[src/rtl/gravity_tick_scheduler.sv]
// gravity_tick_scheduler: prescaled gravity timebase with run/pause/over sequencing; in clk,rst_n,start,pause_req,game_over,soft_drop,level -> out drop_tick,running,paused,cur_period
module gravity_tick_scheduler #(
  parameter int PRESCALE    = 250000,
  parameter int BASE_PERIOD = 800,
  parameter int STEP        = 50,
  parameter int MIN_PERIOD  = 100,
  parameter int SOFT_PERIOD = 50
) (
  input  logic        clk,
  input  logic        rst_n,
  input  logic        start,
  input  logic        pause_req,
  input  logic        game_over,
  input  logic        soft_drop,
  input  logic [3:0]  level,
  output logic        drop_tick,
  output logic        running,
  output logic        paused,
  output logic [15:0] cur_period
);
  localparam int PW = PRESCALE > 1 ? $clog2(PRESCALE) : 1;
  typedef enum logic [1:0] {IDLE, RUN, PAUSE, OVER} state_t;
  state_t state, state_nx;
  logic [PW-1:0] pre_cnt, pre_nx;
  logic [15:0] sub_cnt, sub_nx, lvl_period;
  logic [31:0] prod;
  logic count, sub_edge, fire, fresh;
  assign prod = 32'(level) * 32'(STEP);
  assign lvl_period = prod > 32'(BASE_PERIOD - MIN_PERIOD) ? 16'(MIN_PERIOD) : 16'(32'(BASE_PERIOD) - prod);
  assign cur_period = soft_drop && lvl_period > 16'(SOFT_PERIOD) ? 16'(SOFT_PERIOD) : lvl_period;
  always_comb begin
    state_nx = state;
    case (state)
      IDLE:  state_nx = start ? RUN : IDLE;
      RUN:   state_nx = game_over ? OVER : pause_req ? PAUSE : RUN;
      PAUSE: state_nx = game_over ? OVER : pause_req ? RUN : PAUSE;
      OVER:  state_nx = start ? RUN : OVER;
    endcase
  end
  assign count    = state == RUN && state_nx == RUN;
  assign sub_edge = count && pre_cnt == PW'(PRESCALE - 1);
  assign fire     = sub_edge && ({1'b0, sub_cnt} + 17'd1 >= {1'b0, cur_period});
  assign fresh    = state_nx == RUN && (state == IDLE || state == OVER);
  assign pre_nx   = fresh || sub_edge ? '0 : count ? pre_cnt + 1'b1 : pre_cnt;
  assign sub_nx   = fresh || fire ? '0 : sub_edge ? sub_cnt + 16'd1 : sub_cnt;
  always_ff @(posedge clk or negedge rst_n) begin
    if (!rst_n) begin
      state     <= IDLE;
      pre_cnt   <= '0;
      sub_cnt   <= '0;
      drop_tick <= 1'b0;
    end else begin
      state     <= state_nx;
      pre_cnt   <= pre_nx;
      sub_cnt   <= sub_nx;
      drop_tick <= fire;
    end
  end
  assign running = state == RUN;
  assign paused  = state == PAUSE;
endmodule

[config.mk]
export PLATFORM = asap7
export DESIGN_NAME = gravity_tick_scheduler
export DESIGN_NICKNAME = d
export VERILOG_FILES = /design/src/rtl/gravity_tick_scheduler.sv
export SDC_FILE = /design/constraint.sdc
export NUM_CORES = 1
export LEC_CHECK = 0
export BUFFER_PORTS_ARGS = -buffer_cell BUFx2_ASAP7_75t_R
export CORE_MARGIN = 2
export CORE_UTILIZATION = 54
export CORNER = BC
export CTS_CLUSTER_DIAMETER = 50
export DETAILED_ROUTE_END_ITERATION = 8
export GPL_TIMING_DRIVEN = 1
export PLACE_DENSITY = 0.8
export SLEW_MARGIN = 20
export SYNTH_ARGS = -nofsm -noshare
export SYNTH_HDL_FRONTEND = slang
export SYNTH_SLANG_ARGS = --single-unit
[constraint.sdc]
# times in ps, capacitances in fF
create_clock -name clk -period 280 [get_ports clk]
set_input_delay 14 -clock clk [delete_from_list [all_inputs] [get_ports clk]]
set_output_delay 14 -clock clk [all_outputs]
set_load 10 [all_outputs]
---- Yosys cells after proc, flatten, opt, wreduce, memory -nomap -nowiden ----
Cells that the tools add are included.
word-level totals
  register bits ........................... 37
  bits in latches ......................... 0
  memory bits (writable) .................. 0
  bits in read-only memories .............. 0
  output and inout port bits .............. 19
  word-level logic and storage cells ...... 41
  memories kept ........................... 0
operators by class
  add/sub/neg operators ................... 4
  multipliers ............................. 1
  divide/modulo/power cells ............... 0
  magnitude comparators ................... 3
  eq/ne operators ......................... 5
  shift operators ......................... 0
  multiplexer cells ....................... 13
  bitwise logic cells ..................... 0
  reductions and logical operators ........ 11
operator list
  kind                                                                    count
  16-bit 2-to-1 mux                                                       4
  18-bit 2-to-1 mux                                                       2
  18-bit by 1-bit adder with 18-bit output (second input constant)        1
  18-bit == test (second input constant)                                  1
  16-bit by 1-bit adder with 17-bit output (second input constant)        1
  17-bit by 16-bit greater-or-equal comparator with 1-bit output          1
  16-bit by 1-bit adder with 16-bit output (second input constant)        1
  16-bit by 6-bit > comparator with 1-bit output (second input constant)  1
  10-bit by 10-bit subtractor with 11-bit output (first input constant)   1
  10-bit > comparator (second input constant)                             1
  2-bit 2-to-1 mux                                                        5
  4-bit by 5-bit multiplier with 9-bit output (second input constant)     1
  2-bit one-hot mux with 4 select lines                                   1
  1-bit logical AND                                                       5
  2-bit by 1-bit == test with 1-bit output (second input constant)        2
  2-bit == test (second input constant)                                   2
  2-bit nonzero test                                                      2
  1-bit logical OR                                                        3
  2-bit zero test                                                         1
  1-bit 2-to-1 mux                                                        1

---- Longest topological paths before layout ----
Gate-level depths: netlist of the first run.
  depth in word-level cells ............... 10
  gate-level depth with buffers ........... 12

---- Worst setup path after synthesis of the first run ----
Ideal clock, no wire load.
  kind .................................... register to register
  from .................................... register sub_cnt[0]
  to ...................................... register sub_cnt[15]
  data arrival time ....................... 293.1 ps
  data required time ...................... 265.2 ps
  slack ................................... -27.9 ps
  stages on the path, launching flop included .. 10
  path buffers ............................ 1
  period minus slack after synthesis ...... 307.9 ps
  path through ............................ DFFASRHQNx1 -> OR5x1 -> OR3x1 -> BUFx6f -> OR3x1 -> OR4x1 -> OR3x1 -> OR3x1 -> XOR2x2 -> AND3x2
on the way
  longest elaborated chain between the ends .. 5
  elaborated cells between the ends (all ways) .. 8
  those cells by class .................... add/sub: 2; order compare: 1; mux: 2; reduce/logical: 3
RTL lines
  what                                                            RTL line  RTL
  from (decl)                                                     25        logic [15:0] sub_cnt, sub_nx, lvl_period;
  from (signal assigned)                                          55        sub_cnt <= sub_nx;
  16-bit by 1-bit adder with 17-bit output                        42        assign fire = sub_edge && ({1'b0, sub_cnt} + 17'd1 >= {1'b0, cur_period});
  17-bit by 16-bit greater-or-equal comparator with 1-bit output  42
  1-bit logical AND                                               42
  1-bit logical OR                                                45        assign sub_nx = fresh || fire ? '0 : sub_edge ? sub_cnt + 16'd1 : sub_cnt;
  16-bit 2-to-1 mux / 2-bit nonzero test (equally long branches)  -
Parallel ways exist; a longest one is shown, timed or not. The select of a mux whose other input is x is not followed.
A chain may end at the register's enable or synchronous reset.

---- Final worst setup path of the first run ----
  from .................................... register sub_cnt[1]
  to ...................................... register sub_cnt[2]
Same word-level chain as after synthesis.

==> results of run 1 <==
==> layout make-up <==
| class | count | area [sq um] |
|---|---|---|
| Tap cell | 60 | 1.750 |
| Inverter | 23 | 1.006 |
| Fill cell | 379 | 21.74 |
| Clock buffer | 7 | 0.8311 |
| Sequential cell | 37 | 14.03 |
| Timing Repair Buffer | 56 | 4.695 |
| Tie cell | 44 | 1.925 |
| Clock inverter | 1 | 0.08748 |
| Multi-Input combinational cell | 194 | 20.86 |
==> repair_timing <==
item | in CTS | in global routing
setup endpoints to repair | 0 | 16
endpoints found under the hold margin | 37 | 0
setup buffers | 0 | 6
hold buffers | 1 | 0
gates resized for setup | 0 | 2
==> report_power, final <==
part           leakage (nW)  internal [W]  switching, W
logic                  20.7      0.000106      0.000171
registers              3.76      0.000139     0.0000119
clock network         0.739     0.0000748     0.0000705
total                  25.2      0.000320      0.000254
==> critical path, cell delays in order, from the launching register on <==
cell	delay, ps
DFFASRHQNx1	46
OR5x1	37
OR3x1	26
BUFx6f	17
NOR2x2	9
AO32x1	20
AO211x2	20
OA22x2	18
AOI22x1	10
OR4x1	30
BUFx6f	17
OAI22x1	11
==> cells in the mapped netlist <==
master,n
AO211x2,1
OR5x1,3
TIELOx1,1
NOR3x1,1
BUFx3,3
OA21x2,10
OAI22x1,9
OR2x2,13
AND3x2,1
NOR2x1,11
AO221x1,1
OA22x2,2
INVx1,23
BUFx4f,1
NAND3x1,3
AND3x1,21
OR3x2,1
AOI22x1,2
XOR2x2,6
MAJx2,2
XNOR2x2,7
BUFx6f,2
TIEHIx1,1
OAI21x1,14
AOI21x1,3
OA33x2,1
AO32x1,5
OA211x2,2
AO22x1,3
OR4x1,9
OR3x1,22
NOR2x2,1
AO21x1,12
NAND2x1,12
AND2x2,9
DFFASRHQNx1,37
AND4x1,4
AOI211x1,1
AND5x1,2
BUFx2,14
==> flip-flops by register name (all words and copies together) (netlist names) <==
signal	flops
pre_cnt	18
state	2
drop_tick	1
sub_cnt	16
==> through the flow <==
stage / setup slack [ps] / cell area [sq um] / setup TNS, ps / total power (W)
after floorplan: -26.78 / 39.45 / -140.0 / 0.0003728
after global placement: 10.18 / 43.55 / 0 / 0.0004261
after detailed placement: 6.148 / 43.55 / 0 / 0.0004282
after CTS: 1.473 / 44.54 / 0 / 0.0005717
after global routing: -5.391 / 45.18 / -39.97 / 0.0005913
final: 1.442 / 45.18 / 0 / 0.0005736
==> per-layer routing <==
metal | wire [microns] | GRT usage | vias to the layer above
M1 | - | - | 1101
M2 | 268 | 0.1318 | 1600
M3 | 371 | 0.1169 | 173
M4 | 64 | 0.01631 | 27
M5 | 18 | 0.01267 | 0
M6 | 0 | 0 | 0
M7 | 0 | 0 | -
==> path summary, 6_finish.rpt <==
check | end | slack [ps] | depth (start not counted)
min in group clk | state[1] | 12 | 4
worst min register to register | sub_cnt[6] | 43 | 1
worst min-delay path | pre_cnt[2] | -3 | 2
max in group asynchronous | sub_cnt[11] | 249 | 2
worst max register to register | sub_cnt[2] | 1 | 11
worst max-delay path | sub_cnt[2] | 1 | 11
==> cells by family after synthesis <==
logic type,Yosys count
simple gates,113
compound gates,66
buf+inv,43
flops,37
xor+xnor,13
fa+ha+maj,2
other cells,2
==> cells in the final DEF (no fill, tap or decap), types with 3 or more instances in the layout <==
cell,netlist,final
NAND3x1,3,3
OR4x1,9,9
OR5x1,3,3
NOR2x1,11,10
OR3x1,22,22
XOR2x2,6,6
AND2x2,9,9
OA21x2,10,10
AOI21x1,3,3
BUFx3,3,32
TIELOx1,1,7
INVx1,23,23
DFFASRHQNx1,37,37
AND4x1,4,4
OAI22x1,9,9
AND3x1,21,21
BUFx2,14,27
TIEHIx1,1,37
OAI21x1,14,14
AO21x1,12,12
NAND2x1,12,12
XNOR2x2,7,7
AO22x1,3,3
AO32x1,5,5
OR2x2,13,13
==> impl_metrics.yaml, run 1 <==
critical_path:
  endpoint_kind: "register"
  worstSetupStartpoint: "sub_cnt[1]"
  r2r_start: "sub_cnt[1]"
  crit_fanout: 8
  required_ps: 306
  cp.arrival_ps: 304
  start_kind: "register"
  critPathKind: "register to register"
synthesis:
  synth_simple_gate_area_frac: 0.2818
  synth.avg_cell_area_sq_um: 0.1363
  synth_comb_area_leader: "simple AND/OR/NAND/NOR gates"
  synthXorXnorAreaFrac: 0.05543
  synth_warnings: 1
  syn_inst: 276
  yosysTopAreaCell: "DFFASRHQNx1"
  synth_compound_area_frac: 0.2089
  ys_seq_elements: 37
  synth-adder-area-share: 0.006977
  ys_top_cells_by_area: "DFFASRHQNx1, OR3x1, AND3x1"
  yosysTopAreaCellShare: 0.3729
  synth.distinct_cells: 40
  netlist_area_sq_um: 37.62
  yosysSeqAreaShare: 0.3729
grt:
  grt_usage: 0.05731
  grt_start_max_net_pins: 38
  gr-total-overflow: 0
  grt_pass1_wl_microns: 1182
  grt_pass1_vias: 2590
clock_network:
  clk_path_buf_depth: 2
  clk_pin_slew_ps: 28
  cts_tree: "built"
  cts-root-buf: "BUFx2"
  cts_buffers: 5
  cts.htree.levels: 2
  clk_latency_ps: 40
  numClockSinks: 37
route:
  detail_route.wl_per_cell_microns: 1.713
  vias_per_cell: 6.874
  dr.first_iter.drc_count: 103
  drc: 0
  ant_nets: 0
  route.final.wire_length_microns: 723
  vias: 2901
  drt_pass1_iterations: 2
sta:
  drv_slew: 0
  worst_clock_skew_ps: 4.037
  tightest_slew_ps: 130.7
  whs_ps: -2.728
  setup_violations: 0
  hold_viol_final: 2
  period_needed_ps: 278.6
  rsz0062_at_grt: "true"
  timing.fmax_mhz: 3590
  maxSlewHeadroom: 0.5916
  fin_crit_sh: 0.9949
pwr:
  leakage_nw: 25.20
  p_per_area_mw_per_mm2: 12690
  peakVddDrop_mv: 3.391
die:
  std_cell_rows: 30
  fp.dieH_microns: 12.35
  initial_core_util: 0.5621
  fp.dieArea_sq_um: 152.4
  die_x_microns: 12.35
  core_sq_um: 66.92
  ios: 29
finish:
  final_util: 0.6752
  diodes: 0
  drive_gt1_frac: 0.3343
  syn_to_final_growth_pct: 20.12
  stdcell_count: 422
  nets: 371
flow_run:
  max_cap_viol_count: 0
placed_design:
  dpl.hpwl_microns: 557.7
  port_buffers: 21
  placed_cells: 407
  gp_congestion: 0.5795
worst_hold_path:
  hold_class: "primary input to asynchronous set/reset pin"
run_status:
  failed_checks: "negative hold slack"
  outcome: "finished with violations"
(Power assumes the default switching activity.)
==> inputs of run 2 (changes only) <==
--- a/config.mk
+++ b/config.mk
@@ -5,14 +5,15 @@
 export SDC_FILE = /design/constraint.sdc
 export NUM_CORES = 1
 export LEC_CHECK = 0
+export ABC_AREA = 1
 export BUFFER_PORTS_ARGS = -buffer_cell BUFx2_ASAP7_75t_R
 export CORE_MARGIN = 2
-export CORE_UTILIZATION = 54
+export CORE_UTILIZATION = 55
 export CORNER = BC
 export CTS_CLUSTER_DIAMETER = 50
 export DETAILED_ROUTE_END_ITERATION = 8
 export GPL_TIMING_DRIVEN = 1
-export PLACE_DENSITY = 0.8
+export PLACE_DENSITY = 0.81
 export SLEW_MARGIN = 20
 export SYNTH_ARGS = -nofsm -noshare
 export SYNTH_HDL_FRONTEND = slang
==> run 2 against run 1 <==
Effect of this change:
- the flow still finishes with violations (negative hold slack)
- area after synthesis up 13%
- sequential cell count is the same
- routed wire length shrank 4.4%
- critical path type unchanged
- largest cell class unchanged
==> impl_metrics.yaml, run 2 <==
synthesis:
  yosysTopAreaCellShare: 0.3286
  synth_warnings: 1
  ys_top_cells_by_count: "INVx1, NAND2x1, DFFASRHQNx1"
  synth.avg_cell_area_sq_um: 0.1274
  yosysSeqAreaShare: 0.3286
  syn_inst: 335
  ys_top_cells_by_area: "DFFASRHQNx1, OAI21x1, NAND2x1"
  synth.distinct_cells: 42
  ys_seq_elements: 37
  yosysTopAreaCell: "DFFASRHQNx1"
  yosysMostFrequentCell: "INVx1"
  ys_async_sr_fraction: 1.000
  synthFlopType: "DFFASRHQNx1"
  netlist_area_sq_um: 42.69
finish:
  fill_cells: 443
  syn_to_final_growth_pct: 12.43
  multi_input_area_sq_um: 24.03
  largest_reg_flops: 18
  drive_gt1_frac: 0.2456
  nets: 408
  diodes: 0
  final_util: 0.6350
  regArea_sq_um: 14.03
  regMostFlops: "pre_cnt"
  reg_top3: "pre_cnt x18, sub_cnt x16, state x2"
  mostFrequentLayoutCell: "INVx1"
  final_cell_mix: "INVx1, NAND2x1, DFFASRHQNx1, TIEHIx1, OAI21x1"
critical_path:
  worstSetupStartpoint: "sub_cnt[1]"
  cp_cell_sequence: "NOR2x2, NAND2x2, NOR2x2, NAND2x2, XOR2x1, XOR2x1, AOI21x1, NAND3x1, NAND2x1, AOI21x1, OAI21x1, BUFx6f, OAI21x1"
  critPathSlowestCell: "DFFASRHQNx1"
  cp.arrival_ps: 300
  crit_fanout: 7
  required_ps: 309
  endpoint_kind: "register"
  cp-endpoint: "sub_cnt[1]"
  r2r_cells: 13
  critPathKind: "register to register"
  start_kind: "register"
  reg2reg_slack_ps: 9
  cpPeakStageDelay_ps: 54
  r2r_start: "sub_cnt[1]"
  r2r-end: "sub_cnt[1]"
grt:
  grt_pass1_wl_microns: 1201
  use_m3: 0.1058
  busiest_layer: "M2"
  gr-total-overflow: 0
  grtUsagem4: 0.01667
  grt_use_m2: 0.1231
  grt_pass1_vias: 2641
  grt_start_max_net_pins: 38
  grt_usage: 0.05357
sta:
  setup_violations: 0
  whs_ps: -0.2898
  worst_clock_skew_ps: 3.219
  fin_crit_sh: 0.9670
  setup-tns-final_ps: 0
  tightest_slew_ps: 125.2
  maxSlewHeadroom: 0.6087
  timing.fmax_mhz: 3693
  drv_slew: 0
  hold_viol_final: 2
  period_needed_ps: 270.8
route:
  dr.first_iter.drc_count: 75
  vias: 2835
  drt_pass1_iterations: 4
  ant_nets: 0
  route.final.wire_length_microns: 691
  vias_per_cell: 6.123
  detail_route.wl_per_cell_microns: 1.492
  drc: 0
worst_hold_path:
  hold_class: "primary input to asynchronous set/reset pin"
clock_network:
  clk_pin_slew_ps: 26
  cts.htree.levels: 2
  cts_buffers: 5
  cts-root-buf: "BUFx2"
  cts_tree: "built"
  numClockSinks: 37
  clk_path_buf_depth: 2
  clk_latency_ps: 39
pwr:
  peakVddDrop_mv: 4.713
  p_per_area_mw_per_mm2: 16470
  leakage_nw: 24.97
  totalPowerFinal_w: 0.0007903
die:
  fp.dieH_microns: 12.81
  fp.dieArea_sq_um: 164.1
  core_sq_um: 75.58
  ios: 29
  std_cell_rows: 32
  initial_core_util: 0.5648
  die_x_microns: 12.81
placed_design:
  port_buffers: 21
  dpl.hpwl_microns: 555
  gp_congestion: 0.5526
run_status:
  outcome: "finished with violations"
  failed_checks: "negative hold slack"
flow_run:
  max_cap_viol_count: 0
run 2: changes by cell type in the layout (fill, tap and decap cells not counted), sizes merged, moves of 18 or more:
cell   previous run  this run
OR3              23         0
INV              24        60
NOR2             12        37
NAND2            12        44
OAI21            14        32
BUF              63        38
run 2: area by class of cell:
class,count,share of cell area
Tie cell,44,0.04010
Tap cell,64,0.03888
Multi-Input combinational cell,220,0.5006
Clock buffer,7,0.01731
Timing Repair Buffer,31,0.05073
Inverter,59,0.05832
Clock inverter,1,0.001823
Sequential cell,37,0.2922
run 2: repair_timing:
action	CTS	global route
setup buffers	0	3
resized for setup	0	0
hold buffers	2	0
setup endpoints to repair	0	10
endpoints found under the hold margin	38	0
run 2: cells by family (layout without fill, tap and decap cells):
logic type / Yosys count / after routing / share of synthesized area
other: 2 / 44 / 0.002049
flip-flops: 37 / 37 / 0.3286
AO/OA/AOI/OAI: 69 / 69 / 0.1841
buffers and inverters: 76 / 98 / 0.1079
XOR/XNOR: 12 / 12 / 0.04611
AND/OR/NAND/NOR: 139 / 139 / 0.3313
run 2: per-stage QoR:
step | setup slack, ps | instance area, sq um | instances
after detailed placement | 4.828 | 46.61 | 450
final | 9.243 | 48.00 | 463
after global placement | 11.02 | 46.61 | 450
after CTS | 1.676 | 47.68 | 460
after global routing | -1.804 | 48.00 | 463
after floorplan | 7.258 | 44.59 | 377
run 2: report_power, final:
group | switching, W | leakage, nW | internal [W]
sequential | 0.0000312 | 3.76 | 0.000160
combinational | 0.000304 | 20.5 | 0.000151
clock | 0.0000697 | 0.739 | 0.0000747
run 2: critical path, delay by kind of cell, from the launching register on:
family | cells | cell delay (ps)
simple gates | 6 | 82
flops | 1 | 54
compound gates | 4 | 51
xor+xnor | 2 | 49
buf+inv | 1 | 19
run 2: per-layer routing:
layer | vias up | routed length [microns]
M4 | 27 | 59
M2 | 1552 | 268
M7 | - | 0
M6 | 0 | 0
M5 | 0 | 26
M1 | 1125 | -
M3 | 131 | 336
run 2: worst min path at each step:
stage,startpoint,endpoint,slack (ps)
floorplan,rst_n,drop_tick,-3
global placement,rst_n,state[0],39
detailed placement,rst_n,pre_cnt[12],39
CTS,start,state[1],4
global route,start,state[1],3
finish,rst_n,state[0],-0.3
==> inputs of run 3 (changes only) <==
--- a/config.mk
+++ b/config.mk
@@ -14,6 +14,7 @@
 export DETAILED_ROUTE_END_ITERATION = 8
 export GPL_TIMING_DRIVEN = 1
 export PLACE_DENSITY = 0.81
+export REMOVE_ABC_BUFFERS = 1
 export SLEW_MARGIN = 20
 export SYNTH_ARGS = -nofsm -noshare
 export SYNTH_HDL_FRONTEND = slang
==> run 3 against run 2 <==
Effect of this change:
- the run now ends clean
- setup slack better by 2.1 ps
- critical endpoint is now sub_cnt[3]
- via count up 0.32%
- critical path type unchanged
- power down 2.2%
==> impl_metrics.yaml, run 3 (synthesis gave the netlist of run 2 again) <==
critical_path:
  start_kind: "register"
  critPathKind: "register to register"
  critPathSlowestCell: "DFFASRHQNx1"
  r2r_start: "sub_cnt[1]"
  endpoint_kind: "register"
  required_ps: 306
  cp.arrival_ps: 295
  cpPeakStageDelay_ps: 55
  cp_cell_sequence: "NOR2x2, NAND2x2, NOR2x2, NAND2x2, XOR2x1, XOR2x1, AOI21x1, NAND3x1, NAND2x1, AOI21x1, OAI21x1, BUFx6f, OAI21x1"
  r2r-end: "sub_cnt[3]"
  crit_fanout: 10
  r2r_cells: 13
  reg2reg_slack_ps: 11
route:
  dr.first_iter.drc_count: 41
  ant_nets: 0
  route.final.wire_length_microns: 704
  drc: 0
  vias_per_cell: 6.196
  drt_pass1_iterations: 4
  detail_route.wl_per_cell_microns: 1.534
  vias: 2844
finish:
  diodes: 0
  nets: 404
  regMostFlops: "pre_cnt"
  mostFrequentLayoutCell: "INVx1"
  drive_gt1_frac: 0.2354
  syn_to_final_growth_pct: 11.58
  reg_top3: "pre_cnt x18, sub_cnt x16, state x2"
  final_cell_mix: "INVx1, NAND2x1, DFFASRHQNx1, TIEHIx1, OAI21x1"
  largest_reg_flops: 18
sta:
  setup-tns-final_ps: 0
  drv_slew: 0
  tightest_slew_ps: 123.5
  maxSlewHeadroom: 0.6142
  hold_viol_final: 0
  period_needed_ps: 268.6
  timing.fmax_mhz: 3723
  whs_ps: 0.7446
  fin_crit_sh: 0.9593
  rsz0062_at_grt: "false"
  setup_violations: 0
  worst_clock_skew_ps: 4.005
pwr:
  internal-power_w: 0.0003739
  clkPwrFrac: 0.186
  peakVddDrop_mv: 6.343
  seq_power_share: 0.248
  power_switching_w: 0.0003989
  p_per_area_mw_per_mm2: 16220
  swShare: 0.5162
  leakage_nw: 24.67
  p_comb_frac: 0.566
grt:
  grt_usage: 0.05348
  gr-total-overflow: 0
  grt_pass1_wl_microns: 1203
  grt_start_max_net_pins: 38
  grt_pass1_vias: 2710
clock_network:
  numClockSinks: 37
  clk_path_buf_depth: 2
  cts_resized: 0
  cts_buffers: 5
  clk_pin_slew_ps: 24
  cts.htree.levels: 2
  cts_tree: "built"
  cts-root-buf: "BUFx2"
  clk_latency_ps: 39
placed_design:
  port_buffers: 21
  gp_congestion: 0.5659
  dpl.hpwl_microns: 560.4
die:
  ios: 29
  fp.dieArea_sq_um: 164.1
  die_x_microns: 12.81
  std_cell_rows: 32
  core_sq_um: 75.58
  initial_core_util: 0.5648
  fp.dieH_microns: 12.81
flow_run:
  max_cap_viol_count: 0
worst_hold_path:
  hold_class: "primary input to asynchronous set/reset pin"
run_status:
  outcome: "finished clean"
-- run 3: cell types whose count changed in the layout (fill, tap and decap cells not counted) --
| cell | delta |
|---|---|
| BUFx3 | -5 |
| BUFx2 | +1 |
| BUFx6f | +1 |
| INVx4 | -1 |
| NOR2x1 | +1 |
| NOR2x2 | -1 |
-- run 3: layout make-up --
class | count | area (sq um)
Timing Repair Buffer | 27 | 2.143
Inverter | 59 | 2.799
Tie cell | 44 | 1.925
Clock buffer | 8 | 0.9040
Tap cell | 64 | 1.866
Fill cell | 389 | 27.95
Sequential cell | 37 | 14.03
Multi-Input combinational cell | 220 | 23.97
-- run 3: per-stage QoR --
step	instance area [sq um]	worst slack, ps	total power, W	cells	util
5_1_grt	47.63	1.063	0.0008008	459	0.6302
3_5_place_dp	46.44	5.733	0.0006211	448	0.6144
2_1_floorplan	42.72	5.459	0.0005529	360	-
3_3_place_gp	46.44	12.09	0.0006166	448	0.6144
4_1_cts	47.41	1.148	0.0007633	457	0.6273
6_report	47.63	11.39	0.0007728	459	0.6302
-- run 3: repair_timing --
action                                  in CTS  in global routing
hold endpoints to repair                    37                  1
endpoints found under the setup margin       0                 10
setup buffers                                0                  1
hold buffers                                 1                  1
-- run 3: layer usage --
layer,global-route usage,vias to the layer above,wire length [microns]
M6,0,0,0
M7,0,-,0
M1,-,1119,-
M2,0.1190,1562,265
M4,0.01595,24,59
M5,0.01164,0,21
M3,0.1115,139,358
-- run 3: power by group through the flow --
stage	sequential, W	combinational [W]	clock [W]
2_1_floorplan	0.000193	0.000360	0
3_3_place_gp	0.000195	0.000421	0
3_5_place_dp	0.000196	0.000425	0
4_1_cts	0.000192	0.000426	0.000145
5_1_grt	0.000194	0.000455	0.000152
6_report	0.000192	0.000437	0.000144
-- run 3: how the worst max path moves through the flow --
stage                     from         end  slack, ps  cells after the start
finish              sub_cnt[1]  sub_cnt[3]         11                     13
global route        sub_cnt[1]  sub_cnt[3]          1                     13
CTS                 sub_cnt[1]  sub_cnt[9]          1                     12
global placement    sub_cnt[1]  sub_cnt[4]         12                     12
detailed placement  sub_cnt[1]  sub_cnt[6]          6                     12
floorplan             state[0]  sub_cnt[4]          5                     10
-- run 3: worst max-delay path: cells and delay by family, from the launching register on --
family,cells,cell delay [ps]
simple gates,6,84
buf+inv,1,19
flops,1,55
compound gates,4,47
xor+xnor,2,48
